**config.mk**
```make
export PLATFORM = ihp-sg13g2
export DESIGN_NAME = counter_read_arbiter
export DESIGN_NICKNAME = d
export VERILOG_FILES = /design/src/rtl/counter_arb_pkg.sv /design/src/rtl/counter_read_arbiter_rr_pick.sv /design/src/rtl/counter_read_arbiter.sv
export SDC_FILE = /design/constraint.sdc
export NUM_CORES = 1
export LEC_CHECK = 0
export BUFFER_PORTS_ARGS = -buffer_cell sg13g2_buf_2
export CAP_MARGIN = 20
export CORE_ASPECT_RATIO = 0.7
export CORE_MARGIN = 20
export CORE_UTILIZATION = 55
export CTS_BUF_LIST = sg13g2_buf_8
export DETAILED_ROUTE_END_ITERATION = 10
export PLACE_DENSITY = 0.83
export REMOVE_ABC_BUFFERS = 1
export SYNTH_ARGS = -nofsm -noshare
export SYNTH_HDL_FRONTEND = slang
export SYNTH_HIERARCHICAL = 1
export SYNTH_SLANG_ARGS = --single-unit
```
**constraint.sdc**
```tcl
create_clock -name clk -period 2.4 [get_ports clk]
set_clock_uncertainty 0.05 [all_clocks]
set_input_delay 0.36 -clock clk [delete_from_list [all_inputs] [get_ports clk]]
set_output_delay 0.36 -clock clk [all_outputs]
set_load 0.1 [all_outputs]
```
**src/rtl/counter_arb_pkg.sv**
```systemverilog
// counter_arb_pkg: shared widths, default timeout and FSM state encoding for the counter read arbiter
package counter_arb_pkg;
  localparam int DATABUS_W = 32;
  localparam int COUNTLEN_W = 64;
  localparam int TIMEOUT_DEF = 15;
  typedef enum logic [2:0] {IDLE, ISSUE_LO, WAIT_LO, ISSUE_HI, WAIT_HI, RESP} state_t;
endpackage

```
**src/rtl/counter_read_arbiter_rr_pick.sv**
```systemverilog
// rr_pick: combinational round-robin picker (req, ptr -> one-hot grant, grant index idx, any-valid valid)
module rr_pick #(
  parameter int N = 4,
  parameter int IW = $clog2(N)
) (
  input  logic [N-1:0]  req,
  input  logic [IW-1:0] ptr,
  output logic [N-1:0]  grant,
  output logic [IW-1:0] idx,
  output logic          valid
);
  always_comb begin
    grant = '0;
    idx = '0;
    for (int k = N - 1; k >= 0; k--) begin
      if (req[(int'(ptr) + k) % N]) begin
        grant = '0;
        grant[(int'(ptr) + k) % N] = 1'b1;
        idx = IW'((int'(ptr) + k) % N);
      end
    end
  end
  assign valid = |req;
endmodule

```
**src/rtl/counter_read_arbiter.sv**
```systemverilog
// counter_read_arbiter: round-robin arbiter giving NREQ requesters coherent 64-bit snapshots via a two-beat (atomic lo, then hi) 32-bit counter read port
module counter_read_arbiter
  import counter_arb_pkg::*;
#(
  parameter int NREQ = 4,
  parameter int DATABUS = DATABUS_W,
  parameter int COUNTLEN = COUNTLEN_W,
  parameter int TIMEOUT = TIMEOUT_DEF
) (
  input  logic                clk,
  input  logic                reset,
  input  logic [NREQ-1:0]     req_i,
  output logic [NREQ-1:0]     rsp_valid_o,
  output logic [COUNTLEN-1:0] rsp_data_o,
  output logic                rsp_err_o,
  output logic                ctr_req_o,
  output logic                ctr_atomic_o,
  input  logic                ctr_ack_i,
  input  logic [DATABUS-1:0]  ctr_data_i,
  output logic                busy_o
);
  localparam int IW = $clog2(NREQ);
  localparam int TW = $clog2(TIMEOUT + 1);
  if (COUNTLEN != 2 * DATABUS) begin : g_bad_width
    $error("COUNTLEN must equal 2*DATABUS");
  end
  state_t state, state_n;
  logic [NREQ-1:0] grant, pick_grant;
  logic [IW-1:0] gidx, pick_idx, rr;
  logic [DATABUS-1:0] lo, hi;
  logic [TW-1:0] timer;
  logic err, any, tmo, waiting;
  rr_pick #(.N(NREQ), .IW(IW)) u_pick (
    .req(req_i),
    .ptr(rr),
    .grant(pick_grant),
    .idx(pick_idx),
    .valid(any)
  );
  assign tmo = timer == TW'(TIMEOUT - 1);
  assign waiting = state == WAIT_LO || state == WAIT_HI;
  always_ff @(posedge clk or posedge reset) begin
    if (reset) state <= IDLE;
    else state <= state_n;
  end
  always_comb begin
    state_n = state;
    case (state)
      IDLE:     state_n = any ? ISSUE_LO : IDLE;
      ISSUE_LO: state_n = WAIT_LO;
      WAIT_LO:  state_n = ctr_ack_i ? ISSUE_HI : tmo ? RESP : WAIT_LO;
      ISSUE_HI: state_n = WAIT_HI;
      WAIT_HI:  state_n = (ctr_ack_i || tmo) ? RESP : WAIT_HI;
      RESP:     state_n = IDLE;
      default:  state_n = IDLE;
    endcase
    ctr_req_o = state == ISSUE_LO || state == ISSUE_HI;
    ctr_atomic_o = state == ISSUE_LO;
    busy_o = state != IDLE;
    rsp_valid_o = state == RESP ? grant : '0;
    rsp_err_o = state == RESP && err;
    rsp_data_o = (state == RESP && !err) ? {hi, lo} : '0;
  end
  always_ff @(posedge clk or posedge reset) begin
    if (reset) begin
      grant <= '0;
      gidx <= '0;
      rr <= '0;
      lo <= '0;
      hi <= '0;
      timer <= '0;
      err <= 1'b0;
    end else begin
      if (state == IDLE && any) begin
        grant <= pick_grant;
        gidx <= pick_idx;
      end
      if (ctr_req_o) timer <= '0;
      if (waiting && !ctr_ack_i) begin
        timer <= timer + TW'(1);
        if (tmo) err <= 1'b1;
      end
      if (state == WAIT_LO && ctr_ack_i) lo <= ctr_data_i;
      if (state == WAIT_HI && ctr_ack_i) hi <= ctr_data_i;
      if (state == RESP) begin
        err <= 1'b0;
        rr <= gidx == IW'(NREQ - 1) ? '0 : gidx + IW'(1);
      end
    end
  end
endmodule
```
## Word-level counts from Yosys, hierarchy flattened

Cells that the tools add are included.

| cells by class | value |
|---|---|
| $add $sub $neg | 5 |
| multiply operators | 0 |
| divide/modulo/power cells | 0 |
| $lt $le $gt $ge | 8 |
| equal/unequal tests | 7 |
| shift operators | 0 |
| muxes and demuxes | 40 |
| bitwise operators | 3 |
| reductions and logical operators | 25 |

Operators by type and width:

| operator | count |
|---|---|
| two-way mux 64 bit | 1 |
| two-way mux 4 bit | 7 |
| two-way mux 1 bit | 16 |
| one-hot mux 3 bit (5 select lines) | 1 |
| < comparator 3 x 4 -> 1 bit (second input constant) | 3 |
| logical AND 1 bit | 10 |
| two-way mux 2 bit | 5 |
| greater-or-equal comparator 3 x 1 -> 1 bit (second input constant) | 3 |
| binary-select mux 1 bit (select 2 bit) | 4 |
| demux 1 bit (select 2 bit) | 4 |
| equality test 3 x 2 -> 1 bit (second input constant) | 2 |
| equality test 3 bit (second input constant) | 2 |
| two-way mux 3 bit | 2 |
| nonzero test 2 bit | 3 |
| OR reduction 2 bit | 3 |
| adder 2 x 1 -> 2 bit (second input constant) | 2 |
| adder 2 bit (second input constant) | 2 |
| adder 4 x 1 -> 4 bit (second input constant) | 1 |
| equality test 4 bit (second input constant) | 1 |
| OR reduction 4 bit | 1 |
| AND 1 bit (first input constant) | 3 |
| equality test 3 x 1 -> 1 bit (second input constant) | 1 |
| zero test 3 bit | 1 |
| logical OR 1 bit | 3 |
| 6 further kinds | 7 |

| storage, ports and cells | value |
|---|---|
| bits in registers | 80 |
| bits in latches | 0 |
| RAM bits | 0 |
| bits in read-only memories | 0 |
| word-level logic and storage cells | 96 |
| memories kept | 0 |

## Depth between registers and ports, before layout

Gate-level depths: netlist (run 1).

| depth | value |
|---|---|
| word-level depth | 11 |
| mapped depth | 7 |

## Modules after synthesis

Netlist (run 1), hierarchy kept.

Modules (own cells, without submodules):

| module | times used | cells each | area an instance (sq um) | sequential area each (sq um) |
|---|---|---|---|---|
| counter_read_arbiter | 1 | 285 | 6,695.1 | 3,919.1 |
| rr_pick | 1 | 36 | 346.6 | 0.0 |

## Worst setup path before layout (run 1)

No wires, ideal clock.

| path | value |
|---|---|
| path type | reg2out |
| start point | register state[0] |
| end point | output ctr_atomic_o |
| arrival time | 1.771 ns |
| setup slack | 0.219 ns |
| stages on the path, launching flop included | 4 |
| path buffers | 1 |
| cell sequence | dfrbpq_1 -> buf_8 -> nor2b_1 -> nor2b_1 |

| on the way | value |
|---|---|
| word-level cells in the longest chain between the ends | 1 |

Ends and longest elaborated chain:

| element | RTL line | source |
|---|---|---|
| from (decl) | counter_read_arbiter.sv:27 | `state_t state, state_n;` |
| from (signal assigned) | counter_read_arbiter.sv:44 | `else state <= state_n;` |
| equality test 3 x 1 -> 1 bit | counter_read_arbiter.sv:58 | `ctr_atomic_o = state == ISSUE_LO;` |
| to (decl) | counter_read_arbiter.sv:17 | `output logic ctr_atomic_o,` |

Every way passes these cells.

## Worst setup path in the final report (run 1)

| path | value |
|---|---|
| start point | register state[2] |
| end point | output rsp_data_o[30] |

| on the way | value |
|---|---|
| word-level cells in the longest chain between the ends | 3 |

Ends and longest elaborated chain:

| element | RTL line | source |
|---|---|---|
| equality test 3 bit | counter_read_arbiter.sv:62 | `rsp_data_o = (state == RESP && !err) ? {hi, lo} : '0;` |
| logical AND 1 bit | counter_read_arbiter.sv:62 |  |
| two-way mux 64 bit | counter_read_arbiter.sv:62 |  |
| to (decl) | counter_read_arbiter.sv:14 | `output logic [COUNTLEN-1:0] rsp_data_o,` |

Every way passes these cells.

==> results of run 1 <==
[path summary, 6_finish.rpt]
| check | from | slack (ns) | end |
|---|---|---|---|
| worst max-delay path | state[2]$_DFF_PP0_ | 0.37 | rsp_data_o[30] |
| worst min-delay path | hi[26]$_DFFE_PP0P_ | 0.26 | hi[26]$_DFFE_PP0P_ |
| worst max register to register | state[2]$_DFF_PP0_ | 0.96 | lo[10]$_DFFE_PP0P_ |
| worst min register to register | hi[26]$_DFFE_PP0P_ | 0.26 | hi[26]$_DFFE_PP0P_ |
| max in group asynchronous | reset | 1.28 | hi[23]$_DFFE_PP0P_ |
| min in group asynchronous | reset | 0.45 | hi[10]$_DFFE_PP0P_ |
[registers in the layout, indices dropped and copies added, names as in the netlist]
name / cells
hi: 32
lo: 32
grant: 4
timer: 4
state: 3
gidx: 2
rr: 2
err: 1
[kinds of logic after synthesis]
| logic type | after synthesis | share of synthesized area |
|---|---|---|
| mux | 73 | 0.189 |
| flops | 80 | 0.557 |
| simple gates | 111 | 0.144 |
| xor+xnor | 3 | 0.00618 |
| buf+inv | 29 | 0.0698 |
| compound gates | 25 | 0.0350 |
[stage by stage]
stage | cell area, µm² | hold slack (ns)
floorplan | 6610 | 0.232
global route | 8270 | 0.266
global placement | 7870 | 0.249
detailed placement | 7870 | 0.259
CTS | 8270 | 0.266
finish | 8270 | 0.263
[power groups by stage]
stage          sequential [µW]  clock (µW)  combinational (µW)
3_3_place_gp              2910           0                1560
4_1_cts                   2910         856                1610
6_report                  2900         844                1590
2_1_floorplan             2850           0                1280
5_1_grt                   2950         896                1700
3_5_place_dp              2920           0                1610
[metal layers]
layer	GRT usage	share of wire
Metal5	0	0
Metal3	0.131	0.48
Metal4	0	0.0070
Metal2	0.186	0.51
[worst register-to-register path: stages, from the launching register on]
cell and delay, ns:
dfrbpq_1 0.22, nor2_1 0.12, and3_1 0.27, buf_1 0.19, buf_1 0.25, mux2_1 0.22
[cells in the final DEF (no fill, tap or decap)]
cell and instances:
nor3_2 1, nand2_1 7, mux2_1 71, buf_8 17
nor2_1 9, nand3_1 2, and3_1 1, xnor2_1 3
buf_1 34, inv_1 11, nand2b_1 6, nor2b_1 3
mux2_2 2, a22oi_1 1, nand2_2 3, and2_1 73
o21ai_1 11, a21o_1 2, nor2_2 2, a21oi_1 9
buf_2 112, nand3b_1 1, nor4_1 1, nand2b_2 1
a221oi_1 2, dfrbpq_1 80, nor2b_2 1
[layout make-up]
type                            count  area [µm²]  area share
Inverter                           11        59.9     0.00724
Multi-Input combinational cell    212        2630       0.318
Sequential cell                    80        3920       0.474
Timing Repair Buffer              146        1260       0.153
Clock buffer                       17         401      0.0485
==> flow_metrics.py, run 1 <==
metrics = {
    "sta": {
        "fin_ws_ns": 0.370,
        "post-route-period-util": 0.846,
        "finalSetupTns_ns": 0,
        "setup_viol": 0,
        "rsz0062_at_grt": "false",
        "fmax_mhz": 493,
        "maxSlewHeadroom": 0.832,
        "hold_viol_final": 0,
        "fin_crit_ns": 2.03,
        "drv_fanout": 1,
        "finalMaxSlewViolations": 0,
        "timing_worst_slew_pin_value_ns": 0.421,
    },
    "yosys": {
        "synth.most_common_cell": "dfrbpq_1",
        "synth-main-ff-cell": "dfrbpq_1",
        "syn_avg_cell_area_um2": 21.9,
        "synthDistinctLibCells": 27,
        "ys_ff_latch": 80,
        "ys_seq_area_frac": 0.557,
        "yosysWarnings": 4,
        "yosys.area.top_type_share": 0.557,
        "synthTopCellsByArea": "dfrbpq_1 (56%), mux2_1 (18%), and2_1 (9.4%)",
        "synthTopCellsByCount": "dfrbpq_1 (80), and2_1 (73), mux2_1 (71)",
        "synth_area_leader_cell": "dfrbpq_1",
        "syn_inst": 321,
        "syn_area_um2": 7040,
    },
    "global_route": {
        "grt_overflow_total": 0,
        "grt_pass1_vias": 2936,
        "grt_start_max_net_pins": 17,
        "grt_pass1_wl_mm": 20.4,
        "grt_usage": 0.0775,
        "antenna_found_initial": 0,
    },
    "setup_path": {
        "ff2ff_path_depth": 5,
        "crit_chain": "nor2b_2 -> nand2_2 -> nor2_2 -> buf_1 -> buf_1 -> and2_1 -> buf_2",
        "critPathRequiredTime_ns": 1.99,
        "cp-start-kind": "flip-flop",
        "cp.buffers_inverters": 3,
        "critical_path.slowest_cell": "dfrbpq_1",
        "crit_family": "simple AND/OR/NAND/NOR gates",
        "path_class": "reg2out",
        "cp_common_cell": "buf_1",
        "worstPathArrival_ns": 1.62,
        "end_kind": "primary output",
        "cpPeakStageDelay_ns": 0.23,
        "path_depth": 7,
        "cp_max_fo": 8,
    },
    "power_and_ir_drop": {
        "p_int_uw": 3840,
        "clock_power_share": 0.158,
        "pwr-share-comb": 0.298,
        "p_leak_uw": 0.311,
        "p_per_area_nw_per_um2": 645,
        "power_switching_uw": 1500,
        "ir_drop_uv": 7080,
        "fin_total_pwr_uw": 5340,
        "netSwitchingFraction": 0.281,
        "seq_power_share": 0.544,
    },
    "clocking": {
        "cts_setup_buffers": 0,
        "clk_pin_slew_ns": 0.03,
        "cts_tree": "done",
        "cts_hold_buf": 0,
        "clockBufferDepth": 2,
        "cts_root_buf": "buf_8",
        "h-tree-depth": 4,
        "cts.repair.resized": 0,
        "clock-sinks": 80,
        "cts_made_buffers": 17,
        "clkLatencyLatePin_ns": 0.23,
    },
    "floorplanning": {
        "n_tap_cell": 0,
        "io_pins": 111,
        "die-height_um": 135,
        "die_x_um": 175,
        "core_area_um2": 12200,
        "rows": 24,
        "initial_core_util": 0.575,
        "die_area_um2": 23600,
    },
    "outcome": {
        "outcome": "finished, violations left",
        "violations": "max-fanout violations",
    },
    "drt": {
        "via_per_inst": 5.79,
        "num_vias": 2697,
        "dr_wl_metal3_mm": 6.39,
        "firstDrtPassIters": 4,
        "routedWlPerCell_um": 28.6,
        "drt-initial-drc-count": 135,
        "drc": 0,
        "wl_metal2_mm": 6.86,
        "antenna_left": 0,
        "wl_mm": 13.3,
        "route.metal4.wl_um": 94,
    },
    "placement": {
        "place_ws_ns": 0.581,
        "hpwl_mm": 10.9,
        "post-place-cells": 449,
        "gp_congestion": 0.542,
        "io_buffer_count": 110,
    },
    "min_path": {
        "hp-class": "reg2reg",
        "hold_depth": 1,
    },
    "run": {
        "cap_violations": 0,
    },
    "finish": {
        "areaGrowthSynthToFinish_pct": 17.5,
        "post-route-util": 0.676,
        "fin_cells": 466,
        "fin_nets": 507,
        "fill_cells": 549,
        "drive_gt1_frac": 0.298,
        "diodes": 0,
    },
}
(Power assumes the default switching activity.)
==> run 2, diff against run 1 <==
==> constraint.sdc (replaced) <==
create_clock -name clk -period 2 [get_ports clk]
set_clock_uncertainty 0.05 [all_clocks]
set_input_delay 0.3 -clock clk [delete_from_list [all_inputs] [get_ports clk]]
set_output_delay 0.3 -clock clk [all_outputs]
set_load 0.1 [all_outputs]
==> flow_metrics.py, run 2 (synthesis gave the netlist of run 1 again) <==
metrics = {
    "global_route": {
        "antenna_found_initial": 0,
        "grt_overflow_total": 0,
        "grt_pass1_wl_mm": 20.9,
        "grt_usage": 0.0800,
        "grt_pass1_vias": 3037,
        "grt_start_max_net_pins": 17,
    },
    "sta": {
        "fin_crit_ns": 1.88,
        "finalSetupTns_ns": 0,
        "rsz0062_at_grt": "false",
        "fmax_mhz": 533,
        "drv_fanout": 1,
        "timing_worst_slew_pin_value_ns": 0.430,
        "setup_viol": 0,
        "post-route-period-util": 0.938,
        "hold_slack_ns": 0.223,
        "hold_viol_final": 0,
        "finalMaxSlewViolations": 0,
        "maxSlewHeadroom": 0.828,
    },
    "floorplanning": {
        "core_area_um2": 12200,
        "initial_core_util": 0.575,
        "die_x_um": 175,
        "n_tap_cell": 0,
        "io_pins": 111,
        "die_area_um2": 23600,
        "die-height_um": 135,
        "rows": 24,
    },
    "finish": {
        "fin_nets": 508,
        "areaGrowthSynthToFinish_pct": 19.4,
        "largestRegisters": "hi (32), lo (32)",
        "diodes": 0,
        "final_common_cell": "buf_2",
        "drive_gt1_frac": 0.304,
        "final_cell_mix": "buf_2 (95), dfrbpq_1 (80), and2_1 (73)",
        "post-route-util": 0.687,
    },
    "drt": {
        "num_vias": 2772,
        "via_per_inst": 5.94,
        "antenna_left": 0,
        "drc": 0,
        "wl_mm": 13.8,
        "firstDrtPassIters": 4,
        "routedWlPerCell_um": 29.6,
        "drt-initial-drc-count": 169,
    },
    "setup_path": {
        "startpoint": "state[2]$_DFF_PP0_",
        "worstPathArrival_ns": 1.53,
        "rr_startpoint": "state[0]$_DFF_PP0_",
        "cp-start-kind": "flip-flop",
        "critPathRequiredTime_ns": 1.65,
        "r2r_slack_ns": 0.56,
        "ff2ff_path_depth": 5,
        "r2r_end": "lo[28]$_DFFE_PP0P_",
        "path_class": "reg2out",
        "crit_end": "rsp_data_o[34]",
        "cp_max_fo": 8,
        "end_kind": "primary output",
    },
    "clocking": {
        "cts_setup_buffers": 0,
        "cts_hold_buf": 0,
        "cts_tree": "done",
        "clk_pin_slew_ns": 0.03,
        "clkLatencyLatePin_ns": 0.22,
        "cts_made_buffers": 17,
        "clock-sinks": 80,
        "cts_root_buf": "buf_8",
        "cts.repair.resized": 0,
        "clockBufferDepth": 2,
        "h-tree-depth": 4,
    },
    "power_and_ir_drop": {
        "ir_drop_uv": 7350,
        "p_leak_uw": 0.307,
        "p_per_area_nw_per_um2": 767,
    },
    "run": {
        "cap_violations": 0,
    },
    "placement": {
        "hpwl_mm": 11.1,
        "gp_congestion": 0.547,
        "io_buffer_count": 110,
    },
    "outcome": {
        "outcome": "finished, violations left",
        "violations": "max-fanout violations",
    },
    "min_path": {
        "hold_depth": 2,
        "hp-class": "in2reg",
    },
}
[run 2: how the worst min path moves through the flow]
stage	to	slack [ns]	startpoint
after detailed placement	hi[21]$_DFFE_PP0P_	0.26	hi[21]$_DFFE_PP0P_
after global routing	lo[16]$_DFFE_PP0P_	0.20	ctr_data_i[16]
final	lo[16]$_DFFE_PP0P_	0.22	ctr_data_i[16]
after global placement	state[1]$_DFF_PP0_	0.25	state[2]$_DFF_PP0_
after CTS	hi[24]$_DFFE_PP0P_	0.21	ctr_data_i[24]
after floorplan	rr[0]$_DFFE_PP0P_	0.23	gidx[0]$_DFFE_PP0P_
[run 2: routing by layer]
| layer | GRT usage | wire [µm] | vias to the layer above |
|---|---|---|---|
| Metal2 | 0.191 | 7070 | 1294 |
| Metal5 | 0 | 18 | - |
| Metal1 | - | - | 1433 |
| Metal4 | 0.00119 | 190 | 3 |
| Metal3 | 0.135 | 6520 | 42 |
[run 2: area by class of cell]
| type | count | area (µm²) |
|---|---|---|
| clock buffers | 17 | 401 |
| fillers | 539 | 3830 |
| inverters | 11 | 59.9 |
| multi-input cells | 212 | 2630 |
| flip-flops and latches | 80 | 3920 |
| repair buffers | 147 | 1390 |
[run 2: power by group]
group          internal [µW]  total (µW)  switching, µW
clock                    617        1010            395
sequential              3210        3490            283
combinational            802        1940           1140
total                   4630        6440           1820
[run 2: stage by stage]
stage,std cells,worst slack [ns],instance area [µm²],total power [µW]
floorplan,303,-0.149,6610,4950
global placement,450,0.418,7900,5370
detailed placement,450,0.337,7900,5440
CTS,467,0.0820,8300,6460
global route,467,0.000994,8400,6690
finish,467,0.124,8400,6440
[run 2: critical path: stages, from the launching register on]
cell and delay [ns]:
dfrbpq_1 0.24, nor2b_2 0.17, nand2_2 0.12, nor2_2 0.16, buf_2 0.15, buf_2 0.13
and2_1 0.11, buf_2 0.22
